<file path="config.mk">
export PLATFORM = ihp-sg13g2
export DESIGN_NAME = apple_spawner
export DESIGN_NICKNAME = d
export VERILOG_FILES = /design/src/rtl/snake_pkg.sv /design/src/rtl/spawn_lfsr.sv /design/src/rtl/apple_spawner.sv
export SDC_FILE = /design/constraint.sdc
export NUM_CORES = 1
export LEC_CHECK = 0
export BUFFER_PORTS_ARGS = -buffer_cell sg13g2_buf_2
export CORE_UTILIZATION = 55
export CTS_CLUSTER_DIAMETER = 50
export DETAILED_ROUTE_END_ITERATION = 6
export PLACE_DENSITY = 0.85
export SYNTH_ARGS = -nofsm -noshare
export SYNTH_HDL_FRONTEND = slang
export SYNTH_SLANG_ARGS = --single-unit
</file>
<file path="constraint.sdc">
create_clock -name clk -period 1.35 [get_ports clk]
set_clock_uncertainty 0.05 [all_clocks]
set_input_delay 0.3375 -clock clk [delete_from_list [all_inputs] [get_ports clk]]
set_output_delay 0.3375 -clock clk [all_outputs]
set_load 0.02 [all_outputs]
</file>
<file path="src/rtl/snake_pkg.sv">
// Shared snake-game constants, spawner state encoding and the spawner LFSR step function.
package snake_pkg;

    localparam int unsigned COORD_W    = 6;
    localparam int unsigned GRID_W     = 64;
    localparam int unsigned GRID_H     = 48;
    localparam int unsigned NUM_APPLES = 5;
    localparam int unsigned SLOT_W     = 3;
    localparam int unsigned LFSR_W     = 16;
    localparam int unsigned TRIES_W    = 8;

    // Galois taps for x^16+x^14+x^13+x^11+1 in right-shift form
    localparam logic [LFSR_W-1:0] LFSR_TAPS = 16'hB400;

    typedef enum logic [1:0] {
        SPAWN_IDLE    = 2'd0,
        SPAWN_PROPOSE = 2'd1,
        SPAWN_CHECK   = 2'd2
    } spawn_state_t;

    function automatic logic [LFSR_W-1:0] lfsr_next(input logic [LFSR_W-1:0] v);
        lfsr_next = v[0] ? ((v >> 1) ^ LFSR_TAPS) : (v >> 1);
    endfunction

endpackage

</file>
<file path="src/rtl/spawn_lfsr.sv">
// Free-running 16-bit Galois LFSR supplying candidate apple positions.
module spawn_lfsr
    import snake_pkg::*;
#(
    parameter logic [LFSR_W-1:0] SEED = 16'hACE1
) (
    input  logic              clk,
    input  logic              rst_n,
    output logic [LFSR_W-1:0] value
);

    logic [LFSR_W-1:0] r_value;

    always_ff @(posedge clk or negedge rst_n) begin
        if (!rst_n) begin
            r_value <= SEED;
        end else begin
            r_value <= lfsr_next(r_value);
        end
    end

    assign value = r_value;

endmodule

</file>
<file path="src/rtl/apple_spawner.sv">
// Places an apple in a requested slot by probing random cells against the occupancy block.
// Optional APPLE_SPAWN_STATS_EN adds a wrapping 16-bit count of successful spawns.
module apple_spawner
    import snake_pkg::*;
#(
    parameter int unsigned       MAX_TRIES = 64,
    parameter logic [LFSR_W-1:0] LFSR_SEED = 16'hACE1
) (
    input  logic                          clk,
    input  logic                          rst_n,
    input  logic                          spawn_req,
    input  logic [SLOT_W-1:0]             spawn_slot,
    output logic [COORD_W-1:0]            q_x,
    output logic [COORD_W-1:0]            q_y,
    input  logic                          q_answer,
    output logic [COORD_W*NUM_APPLES-1:0] apple_x,
    output logic [COORD_W*NUM_APPLES-1:0] apple_y,
    output logic                          busy,
    output logic                          done,
    output logic                          fail
`ifdef APPLE_SPAWN_STATS_EN
    ,
    output logic [15:0]                   spawn_count
`endif
);

    localparam int unsigned          APPLES_W   = COORD_W * NUM_APPLES;
    localparam logic [SLOT_W-1:0]    SLOT_LIMIT = SLOT_W'(NUM_APPLES);
    localparam logic [TRIES_W-1:0]   TRIES_MAX  = TRIES_W'(MAX_TRIES);

    spawn_state_t          r_state;
    logic [SLOT_W-1:0]     r_slot;
    logic [TRIES_W-1:0]    r_tries;
    logic [COORD_W-1:0]    r_q_x;
    logic [COORD_W-1:0]    r_q_y;
    logic [APPLES_W-1:0]   r_apple_x;
    logic [APPLES_W-1:0]   r_apple_y;
    logic                  r_busy;
    logic                  r_done;
    logic                  r_fail;
    logic [LFSR_W-1:0]     w_lfsr;
    logic [3:0]            w_unused_lfsr;

    spawn_lfsr #(
        .SEED (LFSR_SEED)
    ) u_lfsr (
        .clk   (clk),
        .rst_n (rst_n),
        .value (w_lfsr)
    );

    // Top nibble of the LFSR is not part of any candidate coordinate
    assign w_unused_lfsr = w_lfsr[15:12];

    always_ff @(posedge clk or negedge rst_n) begin
        if (!rst_n) begin
            r_state   <= SPAWN_IDLE;
            r_slot    <= '0;
            r_tries   <= '0;
            r_q_x     <= '0;
            r_q_y     <= '0;
            r_apple_x <= '0;
            r_apple_y <= '0;
            r_busy    <= 1'b0;
            r_done    <= 1'b0;
            r_fail    <= 1'b0;
        end else begin
            r_done <= 1'b0;
            r_fail <= 1'b0;
            case (r_state)
                SPAWN_IDLE: begin
                    if (spawn_req) begin
                        if (spawn_slot < SLOT_LIMIT) begin
                            r_slot  <= spawn_slot;
                            r_tries <= '0;
                            r_state <= SPAWN_PROPOSE;
                            r_busy  <= 1'b1;
                        end else begin
                            r_fail <= 1'b1;
                        end
                    end
                end
                SPAWN_PROPOSE: begin
                    r_q_x   <= w_lfsr[5:0];
                    r_q_y   <= w_lfsr[11:6];
                    if (r_tries != '1) begin
                        r_tries <= r_tries + 8'd1;
                    end
                    r_state <= SPAWN_CHECK;
                end
                SPAWN_CHECK: begin
                    // Range and self-collision rejection are left to the inquiry block
                    if (!q_answer) begin
                        r_apple_x[r_slot*COORD_W +: COORD_W] <= r_q_x;
                        r_apple_y[r_slot*COORD_W +: COORD_W] <= r_q_y;
                        r_done  <= 1'b1;
                        r_state <= SPAWN_IDLE;
                        r_busy  <= 1'b0;
                    end else if (r_tries >= TRIES_MAX) begin
                        r_fail  <= 1'b1;
                        r_state <= SPAWN_IDLE;
                        r_busy  <= 1'b0;
                    end else begin
                        r_state <= SPAWN_PROPOSE;
                    end
                end
                default: begin
                    r_state <= SPAWN_IDLE;
                    r_busy  <= 1'b0;
                end
            endcase
        end
    end

`ifdef APPLE_SPAWN_STATS_EN
    logic [15:0] r_spawn_count;

    // Counts alongside the slot write so the total is current in the done cycle
    always_ff @(posedge clk or negedge rst_n) begin
        if (!rst_n) begin
            r_spawn_count <= '0;
        end else if (r_state == SPAWN_CHECK && !q_answer) begin
            r_spawn_count <= r_spawn_count + 16'd1;
        end
    end

    assign spawn_count = r_spawn_count;
`endif

    assign q_x     = r_q_x;
    assign q_y     = r_q_y;
    assign apple_x = r_apple_x;
    assign apple_y = r_apple_y;
    assign busy    = r_busy;
    assign done    = r_done;
    assign fail    = r_fail;

endmodule

</file>
* Word-level counts from Yosys, hierarchy flattened *
Cells that the tools add are included.

word-level totals
  bits in latches = 0
  bits in registers = 104
  memories = 0
  output and inout bits = 75
  memory bits (read-only) = 0
  memory bits (writable) = 0
  input bits = 7
  word-level logic and storage cells = 60

cells by class
  bitwise operators = 3
  reductions and logical operators = 7
  shift-type cells = 3
  order comparisons = 2
  muxes and demuxes = 24
  multiply operators = 1
  divide/modulo/power cells = 0
  $add $sub $neg = 2
  eq/ne operators = 7

operators by type and width
  operator                 number
  $shiftx 6x34->30         2
  $bwmux 30                2
  $neg 6->34               1
  $shift 6x34->30 const A  1
  $mux 8                   3
  $mux 16                  1
  $pmux 8 s2               1
  $mux 1                   12
  $add 8x1->8 const B      1
  $ge 8x7->1 const B       1
  $ne 8x8->1 const B       1
  $reduce_and 4->1         2
  $ne 2x2->1 const B       3
  $pmux 2 s3               1
  $mul 3x2->5 const B      1
  $mux 2                   2
  $not 3->4                1
  $reduce_and 2->1         2
  $lt 3x3->1 const B       1
  $ne 3x3->1 const B       1
  $pmux 1 s3               1
  $reduce_and 3->1         1
  $eq 2x1->1 const B       1
  $eq 2x2->1 const B       1
  other kinds (4)          5

* Longest topological paths before layout *
Gate-level depths: netlist of the first run.

  depth in word-level cells = 4
  gate-level depth with buffers = 7
  mapped depth without buffers = 5

* Hierarchy *
Synthesis of the first run repeated with hierarchy kept, for this count alone.

unflattened totals
  cells, all modules = 276
  area total of the unflattened synthesis = 7373.6 um^2

modules (own cells, without submodules)
  module         times used  area each (um^2)  cells an instance
  apple_spawner  1           6486.4            246
  spawn_lfsr     1           887.2             30

* Worst setup path after synthesis of the first run *
Ideal clock, no wire load.

  kind = input to register
  start point = in q_answer
  end point = reg r_apple_x[25] (netlist: apple_x[25])
  stages = 5
  data required time = 1181 ps
  data arrival time = 931 ps
  slack = 251 ps
  cell sequence = nor2_1 > nand4_1 > buf_2 > buf_2 > mux2_1

on the way
  cells in the longest elaborated chain, start to end = 2

ends and longest elaborated chain
  item                            line                 RTL
  start: declaration              apple_spawner.sv:15  input logic q_answer,
  $not 1->1 (no line)             --
  $reduce_and 2->1 (no line)      --
  end signal: indexed assignment  apple_spawner.sv:94  r_apple_x[r_slot*COORD_W +: COORD_W] <= r_q_x;
  end: declaration                apple_spawner.sv:36  logic [APPLES_W-1:0] r_apple_x;

No other way between the ends.
A chain may end at the register's enable or synchronous reset.

* Worst setup path after layout of the first run *
  start point = reg r_slot[0]
  end point = reg r_apple_x[25] (netlist: apple_x[25])

on the way
  cells in the longest elaborated chain, start to end = 4

ends and longest elaborated chain
  item                                                 line                 RTL
  start: declaration                                   apple_spawner.sv:32  logic [SLOT_W-1:0] r_slot;
  start signal: assignment                             apple_spawner.sv:74  r_slot <= spawn_slot;
  $mul 3x2->5 (*)                                      apple_spawner.sv:94
  $neg 6->34 (*)                                       apple_spawner.sv:94
  $shiftx 6x34->30 or $shift 6x34->30 (tied branches)  apple_spawner.sv:94
  $bwmux 30 (*)                                        apple_spawner.sv:94

Mark *: on every way between the ends. The rest lies on a longest branch, timed or not.

==> metrics.md, run 1 <==
| Metric | Value |
|---|---|
| Crit Path Max Fanout | 7 |
| WS Path Type | reg -> reg |
| CP bufs+invs | 2 |
| Clk buf depth | 2 |
| Layout cell share with drive strength beyond 1 | 25.3% |
| Vias | 2882 |
| Vias in the first global route | 2966 |
| Crit path cell chain | buf_1 > nor2_2 > nand4_1 > buf_1 > mux2_1 |
| Num Clock Sinks | 104 |
| Cells after synthesis | 322 |
| Final setup viols | 0 |
| Cell mode on critical path | buf_1 |
| Synth area leaders | dfrbpq_1 (67%), mux2_1 (13%), o21ai_1 (4.2%) |
| Post-synth top area share | 67.0% |
| Outcome | finished, violations left |
| Tot Pwr | 0.0103 W |
| Ys Warns | 1 |
| Setup bufs post-CTS | 0 |
| Final hold viol count | 0 |
| PortBufs | 81 |
| Power Density | 1140 nW/um^2 |
| Antenna fix cells | 0 |
| Clock-pin transition on the worst setup and hold timing paths | 0.04 ns |
| Post-Syn Area | 7600 um^2 |
| Compound-gate portion of the synthesized area | 6.63% |
| Multiplexer share of the synthesized area | 13.4% |
| CTS Hold Bufs | 0 |
| DP HPWL | 10800 um |
| Leak Pwr | 334 nW |
| Worst hold slack | 0.107 ns |
| Num rows | 30 |
| N_taps | 0 |
| Max-fanout violation count | 1 |
| GRT Overall Usage | 8.38% |
| Worst Setup End Kind | flip-flop |
| Resized cells post-CTS | 0 |
| Num ports | 82 |
| Root buffer cell | buf_4 |
| Maxcap violations | 0 |
| Final max-slew violation count | 0 |
| Post-synth top flop | dfrbpq_1 |
| Area grow syn2layout | 18.7% |
| Final WL | 14200 um |
| Initial antenna violation count | 0 |
| Combinational family with the most area after synthesis | multiplexers |
| Flops & latches, synth | 104 |
| CTS buffer count | 17 |
| Crit share post-route | 90.7% |
| Crit path DAT | 1.39 ns |
| Min Clock Period, post-route | 1.22 ns |
| Post-route ant nets | 0 |
| XOR/XNOR Fraction of Synth Area | 0.573% |
| Die X | 153 um |
| First-pass detailed-route iteration total | 4 |
| Slowest stage delay, CP | 0.21 ns |
| Hold Crit Class | in -> reg |
| Final nets | 459 |
| Fin cells | 458 |
| Syn_area_per_cell | 23.6 um^2 |
| GRT overflow | 0 |
| DP Cell Count | 433 |
| Die span in y | 153 um |
| Routed len/inst | 30.9 um |
| Largest net degree at the start of global routing | 17 |
| Fmax | 817 MHz |
| Core area | 13300 um^2 |
| Worst VDD drop | 20.1 mV |
| H-tree depth | 4 |
| CTS tree | done |
| Setup repair after global routing missed its margin | false |
| Worst slew margin | 90.6% |
| Slowest stage cell, crit path | nand4_1 |
| Simple-gate share of the synthesized area | 9.31% |
| Unique masters post-synth | 30 |
| Residual DRC | 0 |
| Area leader, netlist | dfrbpq_1 |
| Failing checks | fanout limit |
| DR iter-0 viols | 189 |
| Initial core utilization | 57.2% |
| Core Util, Final | 67.9% |
| Worst slew pin tran | 0.236 ns |
| Vias per cell | 6.29 |
| Sum Neg Setup Slack | 0 ns |
| CP top delay family | simple AND/OR/NAND/NOR gates |
| First-pass GRT wire length | 21900 um |
| Clock Latency Late Sink | 0.34 ns |
| Most instantiated cells after synthesis | dfrbpq_1 (104), mux2_1 (56), o21ai_1 (35), nand2_1 (33), inv_1 (13) |
| Die Area | 23300 um^2 |
| Net count after synthesis | 329 |
| Startpoint Class | flip-flop |
| Register area share after synthesis | 67.0% |
| Worst EP required | 1.52 ns |
| GPL Wtd Cong | 0.536 |
| Top-count cell post-synth | dfrbpq_1 |
-- layer usage --
layer   global-route usage [%]  wire length (um)  vias to the layer above
Metal5                       0                 0                        -
Metal4                   0.118               308                        0
Metal3                    12.4              5970                       49
Metal2                    22.2              7890                     1344
Metal1                       -                 -                     1489
-- area by class of cell --
type | instances | area [um^2]
clock buffer | 17 | 392
inverter | 14 | 81.6
sequential | 104 | 5090
fill | 579 | 4260
clock inverter | 8 | 43.5
timing repair buffer | 126 | 1140
multi-input combinational | 189 | 2270
-- through the flow --
step,area [um^2],setup WS [ns]
2_1_floorplan,7600,0.251
3_3_place_gp,8580,0.0404
3_5_place_dp,8590,0.00249
4_1_cts,9020,0.134
5_1_grt,9020,0.0460
6_report,9020,0.125
-- registers in the layout, indices dropped and copies added (netlist names) --
name and count:
apple_x 30, apple_y 30, u_lfsr.value 16, r_tries 8, q_x 6, q_y 6
r_slot 3, r_state 2, busy 1, done 1, fail 1
-- cells in the final DEF, fill, tap and decap left out, types with 8 or more instances in the layout --
cell	netlist	routed
buf_1	7	32
nand4_1	8	8
dfrbpq_1	104	104
buf_2	4	89
o21ai_1	35	35
nand3_1	9	9
nand2_1	33	33
buf_8	1	19
mux2_1	56	56
a21oi_1	8	8
inv_1	13	21
-- path summary, 6_finish.rpt --
path                                  from                to  slack (ns)  depth (start not counted)
max in group asynchronous            rst_n  u_lfsr.value[11]        0.55                          4
setup reg to reg                 r_slot[0]       apple_x[25]        0.13                          5
hold / removal                    q_answer              done        0.11                          2
setup / recovery                 r_slot[0]       apple_x[25]        0.13                          5
hold reg to reg            u_lfsr.value[6]   u_lfsr.value[5]        0.16                          0
min in group asynchronous            rst_n        r_tries[1]        0.21                          1
-- kinds of logic after synthesis --
group	after synthesis
AOI/OAI and AO/OA	52
xor gates and xnor gates	3
buffers and inverters	29
DFF	104
muxes	56
and+or+nand+nor	78
-- power breakdown --
group	switching (W)	internal, W	total, W
clock	0.000722	0.000912	0.00163
combinational	0.00139	0.00107	0.00246
sequential	0.000627	0.00554	0.00617
No activity file was read; power rests on OpenSTA's default activity.
==> run 2: changes to the inputs <==
- RECOVER_POWER: not set -> 25
==> metrics.md, run 2 (synthesized netlist as in run 1, its figures left out) <==
| Metric | Value |
|---|---|
| Crit path DAT | 1.40 ns (about the same) |
| First-pass GRT wire length | 21900 um (unchanged) |
| Crit share post-route | 91.3% (+0.62 points) |
| DP HPWL | 10800 um (unchanged) |
| Vias | 2906 (+0.83%) |
| GPL Wtd Cong | 0.536 (unchanged) |
| Largest net degree at the start of global routing | 17 (unchanged) |
| Final max-slew violation count | 0 (unchanged) |
| Initial core utilization | 57.2% (unchanged) |
| Cell area after layout | 8980 um^2 (-0.46%) |
| Final setup viols | 0 (unchanged) |
| Routed len/inst | 31.0 um (+0.12%) |
| Final nets | 459 (unchanged) |
| Most frequent cells in the layout | dfrbpq_1 (104), buf_2 (84), mux2_1 (56) |
| Power Density | 1140 nW/um^2 (+0.37%) |
| Startpoint Class | flip-flop |
| Hold Crit Class | in -> reg |
| Initial antenna violation count | 0 (unchanged) |
| Worst slew pin tran | 0.244 ns (+0.00727 ns) |
| Failing checks | fanout limit |
| Die span in y | 153 um (unchanged) |
| Setup repair after global routing missed its margin | false |
| N_taps | 0 (unchanged) |
| CTS buffer count | 17 (unchanged) |
| Die Area | 23300 um^2 (unchanged) |
| Layout cell share with drive strength beyond 1 | 23.8% (-1.5 points) |
| H-tree depth | 4 (unchanged) |
| Sum Neg Setup Slack | 0 ns (unchanged) |
| Num ports | 82 (unchanged) |
| Clk buf depth | 2 (unchanged) |
| Min Clock Period, post-route | 1.23 ns (+0.00839 ns) |
| Die X | 153 um (unchanged) |
| Outcome | finished, violations left |
| Area grow syn2layout | 18.1% |
| PortBufs | 81 (unchanged) |
| Worst EP required | 1.52 ns (about the same) |
| CTS Hold Bufs | 0 (unchanged) |
| Vias in the first global route | 2966 (unchanged) |
| CTS tree | done |
| Num rows | 30 (unchanged) |
| Final hold viol count | 0 (unchanged) |
| Setup bufs post-CTS | 0 (unchanged) |
| Clock Latency Late Sink | 0.34 ns (about the same) |
| Worst slew margin | 90.3% (-0.29 points) |
| Antenna fix cells | 0 (unchanged) |
| Worst VDD drop | 20.1 mV (-0.23%) |
| Resized cells post-CTS | 0 (unchanged) |
| DR iter-0 viols | 202 (+6.9%) |
| Fmax | 811 MHz (-0.68%) |
| Root buffer cell | buf_4 |
| Num Clock Sinks | 104 (unchanged) |
| Dpl cell area | 8590 um^2 (unchanged) |
| Crit Path Max Fanout | 7 (unchanged) |
| Post-route ant nets | 0 (unchanged) |
| Max-fanout violation count | 1 (unchanged) |
| First-pass detailed-route iteration total | 4 (unchanged) |
| Number of fill cells | 585 (+1.0%) |
| Core area | 13300 um^2 (unchanged) |
| Vias per cell | 6.34 (+0.83%) |
| Most common cell after layout, fill and taps aside | dfrbpq_1 |
| Worst Setup End Kind | flip-flop |
| Leak Pwr | 334 nW (+0.14%) |
| WS Path Type | reg -> reg |
| Clock-pin transition on the worst setup and hold timing paths | 0.04 ns (about the same) |
| Residual DRC | 0 (unchanged) |
| Final WL | 14200 um (+0.12%) |
| GRT Overall Usage | 8.38% (unchanged) |
| Maxcap violations | 0 (unchanged) |
| GRT overflow | 0 (unchanged) |
run 2: area by class of cell:
cell class                      count  area (um^2)  area share, %
Sequential cell                   104         5090           56.7
Inverter                           14         81.6          0.909
Multi-Input combinational cell    189         2270           25.3
Clock buffer                       17          392           4.36
Clock inverter                      8         43.5          0.485
Timing Repair Buffer              126         1100           12.2
run 2: path summary, 6_finish.rpt:
path | startpoint | end | slack [ns] | depth (start not counted)
worst max-delay path | r_slot[0] | apple_x[25] | 0.12 | 5
worst min-delay path | q_answer | done | 0.11 | 2
worst max register to register | r_slot[0] | apple_x[25] | 0.12 | 5
worst min register to register | u_lfsr.value[6] | u_lfsr.value[5] | 0.16 | 0
max in group asynchronous | rst_n | u_lfsr.value[11] | 0.31 | 4
min in group asynchronous | rst_n | r_tries[1] | 0.26 | 1
run 2: per-layer routing:
metal	global-route usage, %	vias to the layer above	wire length, um
Metal5	0	-	34
Metal4	0.118	6	283
Metal3	12.4	53	5950
Metal2	22.2	1357	7920
Metal1	-	1490	-
run 2: where the power goes:
group | switching (W) | total (W) | internal, W
clock network | 0.000717 | 0.00163 | 0.000912
logic | 0.00139 | 0.00246 | 0.00107
registers | 0.000628 | 0.00617 | 0.00554
total | 0.00273 | 0.0103 | 0.00752
run 2: stage by stage:
stage          util [%]  instances  hold slack [ns]  total power [W]  setup slack [ns]
4_1_cts            67.9        458           0.0949           0.0103             0.134
3_5_place_dp       64.7        433            0.149          0.00870           0.00249
2_1_floorplan         -        322            0.143          0.00745             0.251
6_report           67.6        458            0.108           0.0103             0.117
5_1_grt            67.6        458           0.0930           0.0107            0.0460
3_3_place_gp       64.6        432            0.147          0.00857            0.0404
run 2: worst max-delay path, cell delays in order (launching register included):
cell and delay (ns):
dfrbpq_1 0.18, buf_1 0.14, nor2_2 0.15, nand4_1 0.21, buf_1 0.21, mux2_1 0.18
==> run 3: changes to the inputs <==
- CORE_UTILIZATION: 55 -> 56
- CTS_BUF_LIST: not set -> sg13g2_buf_2
- PLACE_DENSITY: 0.85 -> 0.86
==> metrics.md, run 3 (synthesized netlist as in run 1, its figures left out) <==
| Metric | Value |
|---|---|
| First-pass GRT wire length | 22000 um (+0.26%) |
| Sw Share | 27.6% (+0.96 points) |
| Power Density | 1070 nW/um^2 (-6.4%) |
| Internal cell power | 0.00683 W (-9.2%) |
| Sum Neg Setup Slack | 0 ns (unchanged) |
| Clock Latency Late Sink | 0.34 ns (about the same) |
| Post-route ant nets | 0 (unchanged) |
| Die span in y | 152 um (-0.69%) |
| WS Path Type | reg -> reg |
| Worst VDD drop | 8.24 mV (-59%) |
| Worst Setup End Kind | flip-flop |
| Worst EP required | 1.50 ns (-0.02 ns) |
| Layout cell share with drive strength beyond 1 | 23.3% (-0.47 points) |
| Slowest stage cell, crit path | dfrbpq_1 |
| Failing checks | fanout limit |
| PortBufs | 81 (unchanged) |
| Resized cells post-CTS | 0 (unchanged) |
| Clk buf depth | 2 (unchanged) |
| Worst slew margin | 90.0% (-0.24 points) |
| Clock network power share | 9.4% (-6.5 points) |
| Crit Path Max Fanout | 8 (+1) |
| Num Clock Sinks | 104 (unchanged) |
| Die X | 152 um (-0.69%) |
| Startpoint Class | flip-flop |
| Num ports | 82 (unchanged) |
| First-pass detailed-route iteration total | 4 (unchanged) |
| FF-to-FF Start | r_slot[0] |
| Initial antenna violation count | 0 (unchanged) |
| Leak Pwr | 333 nW (-0.50%) |
| GPL Wtd Cong | 0.533 (-0.49%) |
| Gate power share | 25.8% (+1.8 points) |
| Die Area | 23000 um^2 (-1.4%) |
| Hold path startpoint | q_answer |
| Crit share post-route | 95.1% (+3.8 points) |
| Vias | 2934 (+0.96%) |
| Root buffer cell | buf_2 |
| R2R Setup Slk | 0.07 ns (-0.05 ns) |
| Final hold viol count | 0 (unchanged) |
| Setup crit end | apple_y[10] |
| CTS buffer count | 17 (unchanged) |
| Setup bufs post-CTS | 0 (unchanged) |
| Crit path DAT | 1.44 ns (+0.04 ns) |
| Worst slew pin tran | 0.250 ns (+0.00614 ns) |
| Core area | 13200 um^2 (-0.82%) |
| DR iter-0 viols | 195 (-3.5%) |
| Min Clock Period, post-route | 1.28 ns (+0.0510 ns) |
| N_taps | 0 (unchanged) |
| GRT overflow | 0 (unchanged) |
| Most common cell after layout, fill and taps aside | dfrbpq_1 |
| Maxcap violations | 0 (unchanged) |
| GRT Overall Usage | 8.39% (+0.012 points) |
| Outcome | finished, violations left |
| Num rows | 30 (unchanged) |
| Tot Pwr | 0.00944 W (-8.0%) |
| Max-fanout violation count | 1 (unchanged) |
| Area of the multi-input gates | 2270 um^2 (unchanged) |
| DP HPWL | 10800 um (+0.75%) |
| Antenna fix cells | 0 (unchanged) |
| Largest net degree at the start of global routing | 17 (unchanged) |
| Number of fill cells | 576 (-1.5%) |
| Seq pwr share | 64.8% (+4.6 points) |
| Area grow syn2layout | 16.1% |
| Worst flop-to-flop path endpoint | apple_y[10] |
| Final setup viols | 0 (unchanged) |
| Vias per cell | 6.34 (-0.13%) |
| Residual DRC | 0 (unchanged) |
| Final nets | 464 (+1.1%) |
| Switching power | 0.00261 W (-4.7%) |
| CTS tree | done |
| Slowest stage delay, CP | 0.29 ns (+0.08 ns) |
| H-tree depth | 4 (unchanged) |
| Worst reg-to-reg path cell count | 5 (unchanged) |
| Initial core utilization | 57.7% (+0.47 points) |
| Clock-pin transition on the worst setup and hold timing paths | 0.08 ns (+0.04 ns) |
| Final WL | 13900 um (-2.0%) |
| Final max-slew violation count | 0 (unchanged) |
| CTS Hold Bufs | 0 (unchanged) |
| Hold Crit Class | in -> reg |
| Setup repair after global routing missed its margin | false |
| Vias in the first global route | 3037 (+2.4%) |
| Routed len/inst | 30.0 um (-3.1%) |
| Fmax | 779 MHz (-4.0%) |
| Critical path origin | r_slot[0] |
| Crit path cell chain | nor2b_2 > nand4_1 > buf_4 > buf_2 > o21ai_1 |
| Most frequent cells in the layout | dfrbpq_1 (104), buf_2 (99), mux2_1 (56) |
| Register area | 5090 um^2 (unchanged) |
run 3: changes by cell type in the layout (fill, tap and decap cells not counted):
cell and delta:
buf_16 +1, buf_4 -2, buf_2 +15, buf_8 -15, buf_1 +6
run 3: worst max-delay path: cells and delay by family, from the launching register on:
family | cells | cell delay (ns)
AO/OA/AOI/OAI | 1 | 0.11
buffers and inverters | 2 | 0.27
flip-flops | 1 | 0.29
AND/OR/NAND/NOR | 2 | 0.44
run 3: metal layers:
layer	GRT usage, %	routed length [um]
Metal5	0	0
Metal4	0	346
Metal3	13.7	6470
Metal2	20.7	7090
run 3: worst min-delay path by stage:
stage / end / slack [ns] / cells past startpoint
final: done / 0.11 / 2
after global routing: done / 0.07 / 2
after CTS: done / 0.1 / 2
after detailed placement: u_lfsr.value[2] / 0.15 / 0
after global placement: u_lfsr.value[5] / 0.15 / 0
after floorplan: u_lfsr.value[1] / 0.14 / 0
run 3: cell type report:
type,instances,area share (%)
repair buffers,131,13.3
multi-input cells,189,25.7
clock inverters,8,0.494
inverters,14,0.925
flip-flops and latches,104,57.7
clock buffers,17,1.75
run 3: metrics by stage:
step | worst slack, ns | utilization (%) | hold slack (ns) | cells | area [um^2]
3_3_place_gp | 0.0613 | 65.7 | 0.146 | 435 | 8660
2_1_floorplan | 0.251 | - | 0.143 | 322 | 7600
3_5_place_dp | 0.0164 | 65.9 | 0.148 | 438 | 8680
4_1_cts | 0.0872 | 67.4 | 0.0987 | 463 | 8880
6_report | 0.0660 | 67.0 | 0.113 | 463 | 8820
5_1_grt | 0.0309 | 67.0 | 0.0726 | 463 | 8820
run 3: power by group through the flow:
| stage | logic [W] | registers (W) | clock network [W] |
|---|---|---|---|
| final | 0.00243 | 0.00612 | 0.000887 |
| after global routing | 0.00264 | 0.00621 | 0.00101 |
| after floorplan | 0.000951 | 0.00650 | 0 |
| after global placement | 0.00238 | 0.00618 | 0 |
| after CTS | 0.00247 | 0.00612 | 0.000907 |
| after detailed placement | 0.00246 | 0.00621 | 0 |
